<file path="src/rtl/eth_bd_ram_arbiter_if.sv">
// Bundle of the three requester ports, shared read data and the BD RAM pins
// seen by eth_bd_ram_arbiter.
interface eth_bd_ram_arbiter_if #(
  parameter int AW = 8,
  parameter int DW = 32
);
  localparam int BW = DW / 8;

  logic          host_req;
  logic [BW-1:0] host_we;
  logic [AW-1:0] host_addr;
  logic [DW-1:0] host_wdata;
  logic          host_ack;

  logic          tx_req;
  logic [BW-1:0] tx_we;
  logic [AW-1:0] tx_addr;
  logic [DW-1:0] tx_wdata;
  logic          tx_ack;

  logic          rx_req;
  logic [BW-1:0] rx_we;
  logic [AW-1:0] rx_addr;
  logic [DW-1:0] rx_wdata;
  logic          rx_ack;

  logic [DW-1:0] rdata;

  logic          ram_ce;
  logic [BW-1:0] ram_we;
  logic          ram_oe;
  logic [AW-1:0] ram_addr;
  logic [DW-1:0] ram_di;
  logic [DW-1:0] ram_dout;

  modport slave (
    input  host_req, host_we, host_addr, host_wdata,
    output host_ack,
    input  tx_req, tx_we, tx_addr, tx_wdata,
    output tx_ack,
    input  rx_req, rx_we, rx_addr, rx_wdata,
    output rx_ack,
    output rdata,
    output ram_ce, ram_we, ram_oe, ram_addr, ram_di,
    input  ram_dout
  );

  modport master (
    output host_req, host_we, host_addr, host_wdata,
    input  host_ack,
    output tx_req, tx_we, tx_addr, tx_wdata,
    input  tx_ack,
    output rx_req, rx_we, rx_addr, rx_wdata,
    input  rx_ack,
    input  rdata,
    input  ram_ce, ram_we, ram_oe, ram_addr, ram_di,
    output ram_dout
  );
endinterface

</file>
<file path="src/rtl/eth_bd_ram_arbiter.sv">
// Three-port (rx > tx > host, with host starvation guard) arbiter in front of
// the single-port buffer-descriptor RAM.
module eth_bd_ram_arbiter #(
  parameter int AW            = 8,
  parameter int DW            = 32,
  parameter int HOST_MAX_WAIT = 4
) (
  input logic                clk,
  input logic                rst,
  eth_bd_ram_arbiter_if.slave bus
);
  localparam int BW  = DW / 8;
  localparam int WCW = (HOST_MAX_WAIT < 1) ? 1 : $clog2(HOST_MAX_WAIT + 1);
  localparam logic [WCW-1:0] WAIT_MAX = WCW'(HOST_MAX_WAIT);

  localparam logic [1:0] IDLE   = 2'd0;
  localparam logic [1:0] ACCESS = 2'd1;
  localparam logic [1:0] RDATA  = 2'd2;
  localparam logic [1:0] DONE   = 2'd3;

  localparam logic [1:0] G_NONE = 2'd0;
  localparam logic [1:0] G_HOST = 2'd1;
  localparam logic [1:0] G_TX   = 2'd2;
  localparam logic [1:0] G_RX   = 2'd3;

  logic [1:0]     state;
  logic [1:0]     grant;
  logic [1:0]     pick;
  logic [WCW-1:0] wait_cnt;
  logic [WCW-1:0] wait_nxt;
  logic [BW-1:0]  we_q;
  logic [AW-1:0]  addr_q;
  logic [DW-1:0]  wdata_q;
  logic [DW-1:0]  rdata_q;
  logic           busy;

  always_comb begin
    pick = G_NONE;
    if (bus.host_req && wait_cnt == WAIT_MAX) pick = G_HOST;
    else if (bus.rx_req)                      pick = G_RX;
    else if (bus.tx_req)                      pick = G_TX;
    else if (bus.host_req)                    pick = G_HOST;
  end

  // Starvation counter only advances on an IDLE arbitration the host loses.
  always_comb begin
    wait_nxt = wait_cnt;
    if (!bus.host_req) begin
      wait_nxt = '0;
    end else if (state == IDLE) begin
      if (pick == G_HOST)            wait_nxt = '0;
      else if (wait_cnt != WAIT_MAX) wait_nxt = wait_cnt + 1'b1;
    end
  end

  always_ff @(posedge clk) begin
    if (rst) begin
      state    <= IDLE;
      grant    <= G_NONE;
      wait_cnt <= '0;
      we_q     <= '0;
      addr_q   <= '0;
      wdata_q  <= '0;
      rdata_q  <= '0;
    end else begin
      wait_cnt <= wait_nxt;
      case (state)
        IDLE: begin
          grant <= pick;
          if (pick != G_NONE) state <= ACCESS;
          case (pick)
            G_HOST: begin
              we_q    <= bus.host_we;
              addr_q  <= bus.host_addr;
              wdata_q <= bus.host_wdata;
            end
            G_TX: begin
              we_q    <= bus.tx_we;
              addr_q  <= bus.tx_addr;
              wdata_q <= bus.tx_wdata;
            end
            G_RX: begin
              we_q    <= bus.rx_we;
              addr_q  <= bus.rx_addr;
              wdata_q <= bus.rx_wdata;
            end
            default: ;
          endcase
        end
        ACCESS: state <= (we_q == '0) ? RDATA : DONE;
        RDATA: begin
          rdata_q <= bus.ram_dout;
          state   <= DONE;
        end
        default: begin
          state <= IDLE;
          grant <= G_NONE;
        end
      endcase
    end
  end

  // RAM strobes are gated by rst so a reset edge never commits a write.
  assign busy         = (state == ACCESS || state == RDATA) && !rst;
  assign bus.ram_ce   = busy;
  assign bus.ram_we   = (busy && state == ACCESS) ? we_q : '0;
  assign bus.ram_oe   = busy && state == RDATA;
  assign bus.ram_addr = busy ? addr_q : '0;
  assign bus.ram_di   = (busy && state == ACCESS) ? wdata_q : '0;

  assign bus.host_ack = !rst && state == DONE && grant == G_HOST;
  assign bus.tx_ack   = !rst && state == DONE && grant == G_TX;
  assign bus.rx_ack   = !rst && state == DONE && grant == G_RX;
  assign bus.rdata    = rdata_q;
endmodule
</file>
<file path="src/flat_wrapper.sv">
// flat-port wrapper written by rule: the top's interface ports become plain ports
module eth_bd_ram_arbiter_flat 
#(
  parameter int AW            = 8,
  parameter int DW            = 32,
  parameter int HOST_MAX_WAIT = 4
)
  (clk, rst, bus_host_req, bus_host_we, bus_host_addr, bus_host_wdata, bus_host_ack, bus_tx_req, bus_tx_we, bus_tx_addr, bus_tx_wdata, bus_tx_ack, bus_rx_req, bus_rx_we, bus_rx_addr, bus_rx_wdata, bus_rx_ack, bus_rdata, bus_ram_ce, bus_ram_we, bus_ram_oe, bus_ram_addr, bus_ram_di, bus_ram_dout);
  eth_bd_ram_arbiter_if #(.AW(AW), .DW(DW)) bus_i ();
  input logic clk;
  input logic rst;
  input wire logic [$bits(bus_i.host_req)-1:0] bus_host_req;
  input wire logic [$bits(bus_i.host_we)-1:0] bus_host_we;
  input wire logic [$bits(bus_i.host_addr)-1:0] bus_host_addr;
  input wire logic [$bits(bus_i.host_wdata)-1:0] bus_host_wdata;
  output wire logic [$bits(bus_i.host_ack)-1:0] bus_host_ack;
  input wire logic [$bits(bus_i.tx_req)-1:0] bus_tx_req;
  input wire logic [$bits(bus_i.tx_we)-1:0] bus_tx_we;
  input wire logic [$bits(bus_i.tx_addr)-1:0] bus_tx_addr;
  input wire logic [$bits(bus_i.tx_wdata)-1:0] bus_tx_wdata;
  output wire logic [$bits(bus_i.tx_ack)-1:0] bus_tx_ack;
  input wire logic [$bits(bus_i.rx_req)-1:0] bus_rx_req;
  input wire logic [$bits(bus_i.rx_we)-1:0] bus_rx_we;
  input wire logic [$bits(bus_i.rx_addr)-1:0] bus_rx_addr;
  input wire logic [$bits(bus_i.rx_wdata)-1:0] bus_rx_wdata;
  output wire logic [$bits(bus_i.rx_ack)-1:0] bus_rx_ack;
  output wire logic [$bits(bus_i.rdata)-1:0] bus_rdata;
  output wire logic [$bits(bus_i.ram_ce)-1:0] bus_ram_ce;
  output wire logic [$bits(bus_i.ram_we)-1:0] bus_ram_we;
  output wire logic [$bits(bus_i.ram_oe)-1:0] bus_ram_oe;
  output wire logic [$bits(bus_i.ram_addr)-1:0] bus_ram_addr;
  output wire logic [$bits(bus_i.ram_di)-1:0] bus_ram_di;
  input wire logic [$bits(bus_i.ram_dout)-1:0] bus_ram_dout;
  assign bus_i.host_req = bus_host_req;
  assign bus_i.host_we = bus_host_we;
  assign bus_i.host_addr = bus_host_addr;
  assign bus_i.host_wdata = bus_host_wdata;
  assign bus_host_ack = bus_i.host_ack;
  assign bus_i.tx_req = bus_tx_req;
  assign bus_i.tx_we = bus_tx_we;
  assign bus_i.tx_addr = bus_tx_addr;
  assign bus_i.tx_wdata = bus_tx_wdata;
  assign bus_tx_ack = bus_i.tx_ack;
  assign bus_i.rx_req = bus_rx_req;
  assign bus_i.rx_we = bus_rx_we;
  assign bus_i.rx_addr = bus_rx_addr;
  assign bus_i.rx_wdata = bus_rx_wdata;
  assign bus_rx_ack = bus_i.rx_ack;
  assign bus_rdata = bus_i.rdata;
  assign bus_ram_ce = bus_i.ram_ce;
  assign bus_ram_we = bus_i.ram_we;
  assign bus_ram_oe = bus_i.ram_oe;
  assign bus_ram_addr = bus_i.ram_addr;
  assign bus_ram_di = bus_i.ram_di;
  assign bus_i.ram_dout = bus_ram_dout;
  eth_bd_ram_arbiter #(.AW(AW), .DW(DW), .HOST_MAX_WAIT(HOST_MAX_WAIT)) u_core (.clk(clk), .rst(rst), .bus(bus_i));
endmodule
</file>
<file path="config.mk">
export PLATFORM = ihp-sg13g2
export DESIGN_NAME = eth_bd_ram_arbiter_flat
export DESIGN_NICKNAME = d
export VERILOG_FILES = /design/src/rtl/eth_bd_ram_arbiter_if.sv /design/src/rtl/eth_bd_ram_arbiter.sv /design/src/flat_wrapper.sv
export SDC_FILE = /design/constraint.sdc
export NUM_CORES = 1
export LEC_CHECK = 0
export CAP_MARGIN = 20
export CORE_UTILIZATION = 55
export DETAILED_ROUTE_END_ITERATION = 6
export DONT_BUFFER_PORTS = 1
export PLACE_DENSITY = 0.73
export SLEW_MARGIN = 5
export SYNTH_ARGS = -nofsm -noshare
export SYNTH_HDL_FRONTEND = slang
export SYNTH_SLANG_ARGS = --single-unit
export TNS_END_PERCENT = 50
</file>
<file path="constraint.sdc">
create_clock -name clk -period 2.2 [get_ports clk]
set_clock_uncertainty 0.05 [all_clocks]
set_input_delay 0.22 -clock clk [delete_from_list [all_inputs] [get_ports clk]]
set_output_delay 0.22 -clock clk [all_outputs]
set_load 0.01 [all_outputs]
</file>
## Word-level counts from Yosys, hierarchy flattened

Cells that the tools add are included.

- Bits in registers: 83
- Output and inout port bits: 81
- Logic and storage cells: 56

- Add/subtract/negate cells: 1
- Equality and inequality tests: 12
- Muxes and demuxes: 16
- Bitwise gates (word level): 1
- Reductions and logical operators: 19

Operators by type and width:

| operator | number |
|---|---|
| $pmux 32 s3 | 1 |
| $mux 32 | 1 |
| $pmux 8 s3 | 1 |
| $eq 2x2->1 const B | 6 |
| $pmux 4 s3 | 1 |
| $logic_and 1x1->1 | 8 |
| $mux 2 | 4 |
| $mux 8 | 1 |
| $eq 2x1->1 const B | 3 |
| $mux 3 | 2 |
| $pmux 2 s3 | 1 |
| $logic_not 4->1 | 1 |
| $mux 4 | 1 |
| $pmux 2 s2 | 1 |
| $reduce_and 2->1 | 2 |
| $reduce_bool 2->1 | 2 |
| $reduce_or 2->1 | 2 |
| $add 3x1->3 const B | 1 |
| $eq 3x3->1 const B | 1 |
| $ne 3x3->1 const B | 1 |
| $reduce_bool 3->1 | 1 |
| $logic_not 2->1 | 1 |
| $mux 1 | 2 |
| $ne 2x2->1 const B | 1 |
| 3 further kinds | 3 |

## Depth between registers and ports, before layout

Gate-level depths: netlist of run 1.

- Word-level depth: 7
- Depth in mapped cells: 8
- Depth with buffers taken out: 4

## Worst setup path before layout of run 1

No wires, ideal clock.

- Kind: reg-to-output
- From: reg u_core.state[0]
- To: out bus_ram_di[0]
- Arrival time: 767 ps
- Required time: 1,930 ps
- Path slack: 1,163 ps
- Cell stages (with the launch flop): 7
- Cell sequence: dfrbpq_1 > buf_8 > nor2b_2 > nor2b_1 > buf_4 > buf_8 > and2_1

- Cells in the longest elaborated chain, start to end: 5

RTL lines:

| what | line | RTL |
|---|---|---|
| start, declared | eth_bd_ram_arbiter.sv:26 | `logic [1:0] state;` |
| start signal, assigned | eth_bd_ram_arbiter.sv:90 | `ACCESS: state <= (we_q == '0) ? RDATA : DONE;` |
| $eq 2x1->1 / $eq 2x2->1 (equally long branches) | eth_bd_ram_arbiter.sv:104, eth_bd_ram_arbiter.sv:109 |  |
| $logic_or 1x1->1 | eth_bd_ram_arbiter.sv:104 | `assign busy = (state == ACCESS \|\| state == RDATA) && !rst;` |
| $logic_and 1x1->1 | eth_bd_ram_arbiter.sv:104 |  |
| $logic_and 1x1->1 (*) | eth_bd_ram_arbiter.sv:109 | `assign bus.ram_di = (busy && state == ACCESS) ? wdata_q : '0;` |
| $mux 32 (*) | eth_bd_ram_arbiter.sv:109 |  |
| end, declared | flat_wrapper.sv:32 | `output wire logic [$bits(bus_i.ram_di)-1:0] bus_ram_di;` |

Mark *: on every way between the ends. The rest lies on a longest branch, timed or not.

## Worst setup path after layout of run 1

- From: reg u_core.state[0]
- To: out bus_ram_di[14]

Same word-level chain as after synthesis.

==> results.sh, run 1 <==
export IMPL_status="finished, violations left"
export IMPL_violations="fanout limit"
export IMPL_vdd_ir_drop_max_mv=8.575
export IMPL_syn_cell_area_um2=9471
export IMPL_reg2reg_from="u_core.state[1]"
export IMPL_insertion_delay_ns=0.33
export IMPL_cts_max_level=4
export IMPL_hold_buffers=36
export IMPL_clk_pin_slew_ns=0.04
export IMPL_coreArea_um2=16780
export IMPL_die_area_um2=27630
export IMPL_diodes=0
export IMPL_cts_root_buf="buf_4"
export IMPL_rows=34
export IMPL_layout_commonest_cell="nand2_1"
export IMPL_layout_common_cells="nand2_1 (111), dfrbpq_1 (83), tiehi (83)"
export IMPL_post_cts_resized=0
export IMPL_syn_to_final_growth_pct=10.50
export IMPL_yosysUniqueCellTypes=28
export IMPL_synth_compound_area_share_pct=15.82
export IMPL_path_max_fanout=8
export IMPL_powerDensity_nw_per_um2=375.5
export IMPL_setup_tns_ns=0
export IMPL_layout_nets=910
export IMPL_slowest_stage="nor2b_1"
export IMPL_timing_rr_end="u_core.wdata_q[20]"
export IMPL_p_sw_w=0.0008527
export IMPL_yosys_warnings=1
export IMPL_grt_max_degree=79
export IMPL_netlist_instances=601
export IMPL_wl_metal4_um=587
export IMPL_wl_metal2_um=11610
export IMPL_crit_family="simple AND/OR/NAND/NOR gates"
export IMPL_grt_pass1_vias=4479
export IMPL_globalRouteOverflowTotal=0
export IMPL_die_w_um=166.2
export IMPL_pwr_share_comb_pct=15.1
export IMPL_rsz0062_at_grt="false"
export IMPL_pwr_share_seq_pct=60.3
export IMPL_hpwl_um=16410
export IMPL_hp_start="bus_rx_req"
export IMPL_gp_congestion=0.5968
export IMPL_grt_antenna_before_repair=0
export IMPL_holdPathStages=2
export IMPL_r2r_cells=7
export IMPL_synth_avg_cell_area_um2=15.76
export IMPL_tightest_slew_ns=0.2811
export IMPL_ant_nets=0
export IMPL_route_detailed_drc=0
export IMPL_ys_seq_area_share_pct=42.93
export IMPL_muxShareOfSynthArea_pct=0
export IMPL_tritoncts="built"
export IMPL_wire_per_inst_um=28.61
export IMPL_drv_slew=0
export IMPL_relSlewSlack_pct=88.79
export IMPL_critPathBufInv=2
export IMPL_crit_start="u_core.state[0]"
export IMPL_track_usage_pct=10.11
export IMPL_period_needed_ns=1.828
export IMPL_wl_metal3_um=9311
export IMPL_drv_fanout=1
export IMPL_swShare_pct=21.70
export IMPL_cts_buffer_depth=2
export IMPL_drv_cap=0
export IMPL_start_kind="flop"
export IMPL_tapCellCount=0
export IMPL_critPathRequiredTime_ns=1.93
export IMPL_fmax_ghz=0.5470
export IMPL_synth_seq_cells=83
export IMPL_grt_pass1_wl_um=31890
export IMPL_cp_cell_sequence="nor2b_2, nor2b_1, buf_1, buf_1, and2_1"
export IMPL_drtIter0Drc=225
export IMPL_wirelength_um=21510
export IMPL_first_pass_iters=4
export IMPL_finalSetupViolations=0
export IMPL_numCtsBuffers=17
export IMPL_reg2reg_slack_ns=0.70
export IMPL_die_y_um=166.2
export IMPL_min_period_over_period_pct=83.09
export IMPL_synth_comb_area_leader="simple AND/OR/NAND/NOR gates"
export IMPL_cts_setup_buffers=0
export IMPL_start_util_pct=56.44
export IMPL_via_per_inst=5.957
export IMPL_port_buffers=0
export IMPL_vias=4480
export IMPL_clkPwrFrac_pct=24.7
export IMPL_finalHoldViolations=0
export IMPL_io_pins=250
export IMPL_fin_util_pct=62.37
export IMPL_internal_power_w=0.003076
export IMPL_crit_path_end_kind="primary output"
export IMPL_slowest_delay_ns=0.28
export IMPL_synth_xor_area_share_pct=0
export IMPL_hold_class="in2reg"
export IMPL_crit_top_cell="buf_1"
export IMPL_worstHoldEndpoint="u_core.grant[0]"
export IMPL_critical_path_class="reg2out"
export IMPL_leakage_nw=446.8
export IMPL_drive_above_1_share_pct=9.043
export IMPL_synth_simple_gate_area_share_pct=27.05
export IMPL_arrival_ns=1.56
export IMPL_cts_sinks=83
worst max path at each step:
stage                         to  slack, ns  cells after the start
2_1_floorplan      bus_ram_di[0]       1.16                      6
3_3_place_gp      bus_ram_di[21]       0.75                      5
3_5_place_dp      bus_ram_di[19]       0.71                      5
4_1_cts        u_core.wdata_q[9]       0.12                      2
5_1_grt           bus_ram_di[26]       0.20                      5
6_report          bus_ram_di[14]       0.37                      5
cells in the mapped netlist, drive strengths merged:
cell	number	share of area, %
inv	46	2.6
nand2	111	8.5
nor2	52	4.1
or2	2	0.19
nand2b	9	0.92
nor2b	8	0.88
tiehi	1	0.077
dfrbpq	83	43
nor3	45	7.5
nand4	2	0.23
buf	57	11
and4	1	0.15
and2	44	4.2
a221oi	45	6.9
a21o	1	0.15
nand3	1	0.096
nor4	2	0.23
a21oi	40	3.9
o21ai	51	4.9
flip-flops by register name, summed over array words and instances, names as in the netlist:
register,count
u_core.addr_q,8
u_core.wdata_q,32
u_core.we_q,4
u_core.bus.rdata,32
u_core.state,2
u_core.wait_cnt,3
u_core.grant,2
metal layers:
metal,track usage [%],up-vias,part of all wire [%]
Metal5,0,-,0
Metal4,0.09822,0,2.7
Metal3,15.04,121,43
Metal2,26.68,2066,54
Metal1,-,2293,-
power by group through the flow:
stage / logic (W) / registers [W] / clock network, W
floorplan: 0.000570 / 0.00236 / 0
global placement: 0.000500 / 0.00239 / 0
detailed placement: 0.000521 / 0.00239 / 0
CTS: 0.000588 / 0.00237 / 0.000991
global route: 0.000664 / 0.00238 / 0.00105
finish: 0.000592 / 0.00237 / 0.000969
area by class of cell:
cell class | instances | area, µm²
fillers | 878 | 6314
flip-flops and latches | 83 | 4066
clock buffers | 17 | 391.9
multi-input cells | 414 | 4061
inverters | 46 | 250.4
tie cells | 83 | 602.4
repair buffers | 96 | 1023
clock inverters | 13 | 70.76
cell families (layout without fill, tap and decap cells):
logic type	count (synthesis)	count (layout)
DFF	83	83
other	1	83
buffers and inverters	103	172
and+or+nand+nor	277	277
AOI/OAI and AO/OA	137	137
per-stage QoR:
step / cells / cell area, µm² / hold slack, ns / total power [W] / setup slack [ns]
finish: 752 / 10470 / 0.005528 / 0.003930 / 0.3720
global route: 752 / 10470 / 0.003987 / 0.004102 / 0.1978
CTS: 740 / 10380 / 0.003034 / 0.003949 / 0.1173
detailed placement: 674 / 9328 / 0.2480 / 0.002912 / 0.7076
global placement: 674 / 9328 / 0.2508 / 0.002886 / 0.7535
floorplan: 683 / 10070 / 0.2340 / 0.002929 / 1.163
(Power assumes the default switching activity.)
==> run 2: changes to the inputs <==
--- a/config.mk
+++ b/config.mk
@@ -9,7 +9,7 @@
 export CORE_UTILIZATION = 55
 export DETAILED_ROUTE_END_ITERATION = 6
 export DONT_BUFFER_PORTS = 1
-export PLACE_DENSITY = 0.73
+export PLACE_DENSITY = 0.76
 export SLEW_MARGIN = 5
 export SYNTH_ARGS = -nofsm -noshare
 export SYNTH_HDL_FRONTEND = slang
==> constraint.sdc (replaced) <==
create_clock -name clk -period 1.59 [get_ports clk]
set_clock_uncertainty 0.05 [all_clocks]
set_input_delay 0.159 -clock clk [delete_from_list [all_inputs] [get_ports clk]]
set_output_delay 0.159 -clock clk [all_outputs]
set_load 0.01 [all_outputs]
==> run 2 against run 1 <==
  * Worst hold slack gained 0.014 ns
  * Utilization grew 5.6 points
  * Sequential power grew 38%
  * The flow still finishes with violations (fanout limit)
  * Global-route usage grew 0.63 points
  * Register-to-register slack lost 0.63 ns
  * Sequential cell count is the same
  * Combinational power grew 67%
==> results.sh, run 2 (same netlist as run 1, synthesis figures left out) <==
export IMPL_coreArea_um2=16780
export IMPL_grt_max_degree=50
export IMPL_path_max_fanout=8
export IMPL_crit_start="u_core.state[0]"
export IMPL_status="finished, violations left"
export IMPL_grt_antenna_before_repair=0
export IMPL_wirelength_um=23040
export IMPL_cts_max_level=4
export IMPL_rsz0062_at_grt="true"
export IMPL_fin_util_pct=68.00
export IMPL_critical_path_class="reg2reg"
export IMPL_layout_commonest_cell="nand2_1"
export IMPL_drv_cap=0
export IMPL_drive_above_1_share_pct=10.29
export IMPL_rows=34
export IMPL_numCtsBuffers=17
export IMPL_slowest_delay_ns=0.38
export IMPL_syn_to_final_growth_pct=20.48
export IMPL_tapCellCount=0
export IMPL_crit_top_cell="buf_1"
export IMPL_start_kind="flop"
export IMPL_grt_pass1_vias=4614
export IMPL_port_buffers=0
export IMPL_vdd_ir_drop_max_mv=25.42
export IMPL_wire_per_inst_um=28.23
export IMPL_violations="fanout limit"
export IMPL_arrival_ns=1.69
export IMPL_clk_pin_slew_ns=0.04
export IMPL_slowest_stage="dlygate4sd3_1"
export IMPL_cp_cell_sequence="nand2b_2, buf_2, buf_1, buf_1, nand2_1, a21oi_1, dlygate4sd3_1"
export IMPL_reg2reg_from="u_core.state[0]"
export IMPL_diodes=0
export IMPL_drtIter0Drc=314
export IMPL_globalRouteOverflowTotal=0
export IMPL_min_period_over_period_pct=95.84
export IMPL_drv_fanout=1
export IMPL_fmax_ghz=0.6563
export IMPL_hp_start="bus_host_wdata[6]"
export IMPL_insertion_delay_ns=0.33
export IMPL_relSlewSlack_pct=89.35
export IMPL_start_util_pct=56.44
export IMPL_critPathRequiredTime_ns=1.76
export IMPL_gp_congestion=0.6046
export IMPL_first_pass_iters=5
export IMPL_dp_cells=685
export IMPL_track_usage_pct=10.74
export IMPL_cts_buffer_depth=2
export IMPL_holdWs_ns=0.01956
export IMPL_hpwl_um=16680
export IMPL_via_per_inst=5.944
export IMPL_die_w_um=166.2
export IMPL_crit_path_end_kind="flop"
export IMPL_grt_pass1_wl_um=33670
export IMPL_powerDensity_nw_per_um2=492.0
export IMPL_die_area_um2=27630
export IMPL_cts_sinks=83
export IMPL_layout_common_cells="nand2_1 (111), dlygate4sd3_1 (84), tiehi (83)"
export IMPL_io_pins=250
export IMPL_ant_nets=0
export IMPL_layout_nets=974
export IMPL_hold_class="in2reg"
export IMPL_period_needed_ns=1.524
export IMPL_cts_root_buf="buf_4"
export IMPL_tightest_slew_ns=0.2670
export IMPL_power_w=0.005615
export IMPL_die_y_um=166.2
export IMPL_final_fill_count=786
export IMPL_route_detailed_drc=0
export IMPL_leakage_nw=413.7
export IMPL_finalHoldViolations=0
export IMPL_holdPathStages=2
export IMPL_finalNonFillerCells=816
export IMPL_tritoncts="built"
export IMPL_r2r_cells=7
export IMPL_vias=4850
export IMPL_finalSetupViolations=0
export IMPL_drv_slew=0
==> run 2: cell count changes in the layout (fill, tap and decap cells not counted), sizes merged <==
| cell | delta |
|---|---|
| buf | +16 |
| dlygate4sd3 | +48 |
==> run 2: worst paths after layout <==
path                           to  slack (ns)
min             u_core.wdata_q[6]        0.02
max          u_core.bus.rdata[12]        0.07
max reg2reg  u_core.bus.rdata[12]        0.07
min reg2reg     u_core.wdata_q[8]        0.26
==> run 2: worst max-delay path: cells and delay by family, from the launching register on <==
kind            cells  cell delay, ns
compound gates      1            0.09
buf+inv             4            0.77
simple gates        2            0.27
flops               1            0.23
==> run 2: repair_timing <==
| action | CTS | global route |
|---|---|---|
| setup buffers | 0 | 9 |
| hold buffers | 83 | 1 |
| hold endpoints to repair | 83 | 1 |
| gates resized for setup | 2 | 10 |
| endpoints found under the setup margin | 14 | 57 |
| pin swaps | 0 | 3 |
==> run 2: final cells by class <==
type / count / area (µm²) / area share, %
inverters: 46 / 250.4 / 2.194
flip-flops and latches: 83 / 4068 / 35.65
tie cells: 83 / 602.4 / 5.279
repair buffers: 160 / 1958 / 17.16
multi-input cells: 414 / 4070 / 35.67
clock inverters: 13 / 70.76 / 0.6201
clock buffers: 17 / 391.9 / 3.435
==> run 2: per-stage QoR <==
stage          area (µm²)  setup TNS, ns  setup slack, ns
4_1_cts             11250              0          0.01483
2_1_floorplan       10070              0           0.5893
3_5_place_dp         9426              0           0.2508
5_1_grt             11410       -0.07836         -0.02291
3_3_place_gp         9426              0           0.3275
6_report            11410              0          0.06619
==> run 2: power by group <==
| group | switching, W | internal (W) |
|---|---|---|
| clock | 0.000566 | 0.000783 |
| sequential | 0.000110 | 0.00317 |
| combinational | 0.000537 | 0.000452 |
| total | 0.00121 | 0.00440 |
==> run 2: metal layers <==
layer | up-vias | wire length [µm] | track usage (%) | part of all wire, %
Metal3 | 200 | 9542 | 15.49 | 41
Metal4 | 0 | 1185 | 0.3765 | 5.1
Metal2 | 2231 | 12310 | 28.71 | 53
Metal5 | - | 0 | 0 | 0
Metal1 | 2419 | - | - | -
==> run 3: changes to the inputs <==
--- a/config.mk
+++ b/config.mk
@@ -9,7 +9,7 @@
 export CORE_UTILIZATION = 55
 export DETAILED_ROUTE_END_ITERATION = 6
 export DONT_BUFFER_PORTS = 1
-export PLACE_DENSITY = 0.76
+export PLACE_DENSITY = 0.73
 export SLEW_MARGIN = 5
 export SYNTH_ARGS = -nofsm -noshare
 export SYNTH_HDL_FRONTEND = slang
==> constraint.sdc (replaced) <==
create_clock -name clk -period 1.8 [get_ports clk]
set_clock_uncertainty 0.05 [all_clocks]
set_input_delay 0.09 -clock clk [delete_from_list [all_inputs] [get_ports clk]]
set_output_delay 0.09 -clock clk [all_outputs]
set_load 0.01 [all_outputs]
==> run 3 against run 2 <==
  * The flow still finishes with violations (fanout limit)
  * Total power fell by 9.5%
  * Sequential share of layout area decreased by 2.4 points
  * Cell area is 7.2% higher
  * Clock power shrank 10%
  * Sequential cell count is the same
  * Sequential power decreased by 12%
  * Routed wire length is 10% higher
  * Critical path type is now in2reg
==> results.sh, run 3 (same netlist as run 1, synthesis figures left out) <==
export IMPL_first_pass_iters=4
export IMPL_die_area_um2=27630
export IMPL_period_needed_ns=1.680
export IMPL_cts_root_buf="buf_4"
export IMPL_drive_above_1_share_pct=9.430
export IMPL_worst_slack_ns=0.1200
export IMPL_vdd_ir_drop_max_mv=8.021
export IMPL_min_period_over_period_pct=93.33
export IMPL_slowest_delay_ns=0.42
export IMPL_cts_buffer_depth=2
export IMPL_fmax_ghz=0.5952
export IMPL_start_kind="input port"
export IMPL_grt_max_degree=58
export IMPL_critical_path_class="in2reg"
export IMPL_route_detailed_drc=0
export IMPL_vias=5206
export IMPL_finalHoldViolations=0
export IMPL_tapCellCount=0
export IMPL_wl_metal3_um=10320
export IMPL_finalSetupViolations=0
export IMPL_metal4_usage_pct=0.7202
export IMPL_port_buffers=0
export IMPL_tightest_slew_ns=0.2705
export IMPL_grt_pass1_wl_um=37810
export IMPL_grt_busiest_layer="Metal2"
export IMPL_via_per_inst=6.061
export IMPL_slowest_stage="dlygate4sd3_1"
export IMPL_place_ws_ns=0.3596
export IMPL_die_y_um=166.2
export IMPL_crit_path_end_kind="flop"
export IMPL_drv_cap=0
export IMPL_grt_pass1_vias=5076
export IMPL_syn_to_final_growth_pct=29.16
export IMPL_numCtsBuffers=17
export IMPL_setup_tns_ns=0
export IMPL_globalRouteOverflowTotal=0
export IMPL_rows=34
export IMPL_io_pins=250
export IMPL_track_usage_pct=12.04
export IMPL_clk_pin_slew_ns=0.04
export IMPL_grt_antenna_before_repair=0
export IMPL_diodes=0
export IMPL_start_util_pct=56.44
export IMPL_gp_congestion=0.5953
export IMPL_coreArea_um2=16780
export IMPL_drv_slew=0
export IMPL_cts_sinks=83
export IMPL_cts_setup_buffers=0
export IMPL_status="finished, violations left"
export IMPL_arrival_ns=1.84
export IMPL_layout_commonest_cell="dlygate4sd3_1"
export IMPL_rsz0062_at_grt="false"
export IMPL_leakage_nw=381.0
export IMPL_power_w=0.005080
export IMPL_cp_cell_sequence="dlygate4sd3_1, buf_1, nor3_2, nand2b_2, buf_1, buf_2, a221oi_1, dlygate4sd3_1, nor3_2"
export IMPL_gr_usage_metal3_pct=16.65
export IMPL_die_w_um=166.2
export IMPL_ant_nets=0
export IMPL_wl_metal4_um=1789
export IMPL_violations="fanout limit"
export IMPL_relSlewSlack_pct=89.21
export IMPL_drtIter0Drc=379
export IMPL_hpwl_um=16350
export IMPL_powerDensity_nw_per_um2=415.3
export IMPL_wirelength_um=25430
export IMPL_tritoncts="built"
export IMPL_layout_nets=1017
export IMPL_hold_class="in2reg"
export IMPL_layout_common_cells="dlygate4sd3_1 (140), nand2_1 (110), dfrbpq_1 (83), tiehi (83), inv_1 (59)"
export IMPL_path_max_fanout=37
export IMPL_cts_max_level=4
export IMPL_grt_util_metal2_pct=32.84
export IMPL_insertion_delay_ns=0.33
export IMPL_wire_per_inst_um=29.60
export IMPL_wl_metal2_um=13320
export IMPL_critPathRequiredTime_ns=1.96
export IMPL_drv_fanout=1
-- run 3: cell types whose count changed in the layout (fill, tap and decap cells not counted), moves of 2 or more --
cell           previous run  this run
dlygate4sd3_1            84       140
buf_4                     3         1
buf_1                    63        54
buf_2                    11         8
-- run 3: power by group --
part / total [W] / switching (W) / internal (W)
sequential: 0.00289 / 0.0000972 / 0.00280
clock: 0.00121 / 0.000516 / 0.000692
combinational: 0.000980 / 0.000504 / 0.000476
-- run 3: layout make-up --
cell class                 instances  area (µm²)
tie                               83       602.4
inverter                          46       250.4
timing repair buffer             203        2774
fill                             739        4547
multi-input combinational        414        4077
clock inverter                    13       70.76
clock buffer                      17       391.9
sequential                        83        4066
-- run 3: worst paths after layout --
kind,start,to,slack (ns),cells past startpoint
worst max-delay path,bus_rx_req,u_core.wdata_q[3],0.12,9
worst min-delay path,bus_rx_req,u_core.wdata_q[14],0.02,4
worst max register to register,u_core.state[0],u_core.wdata_q[3],0.15,8
worst min register to register,u_core.wdata_q[7],u_core.wdata_q[7],0.26,2
-- run 3: metrics by stage --
step	utilization (%)	std cells	cell area, µm²	hold slack [ns]
CTS	72.26	847	12130	0.0006957
global placement	55.86	677	9373	0.1310
detailed placement	55.86	677	9373	0.1347
global route	72.90	859	12230	0.009231
floorplan	-	683	10070	0.1458
finish	72.90	859	12230	0.01679
-- run 3: worst max-delay path, delay by kind of cell --
family / cells / cell delay (ns)
AND/OR/NAND/NOR: 3 / 0.36
AO/OA/AOI/OAI: 1 / 0.06
buffers and inverters: 5 / 1.33
-- run 3: timing repair --
item | 4_1_cts | 5_1_grt
hold endpoints to repair | 83 | 0
gates resized for setup | 1 | 7
setup endpoints to repair | 6 | 10
hold buffers | 140 | 0
pin swaps | 0 | 1
-- run 3: metal layers --
metal,up-vias,part of all wire [%]
Metal5,-,0
Metal2,2434,52
Metal1,2500,-
Metal3,272,41
Metal4,0,7.0
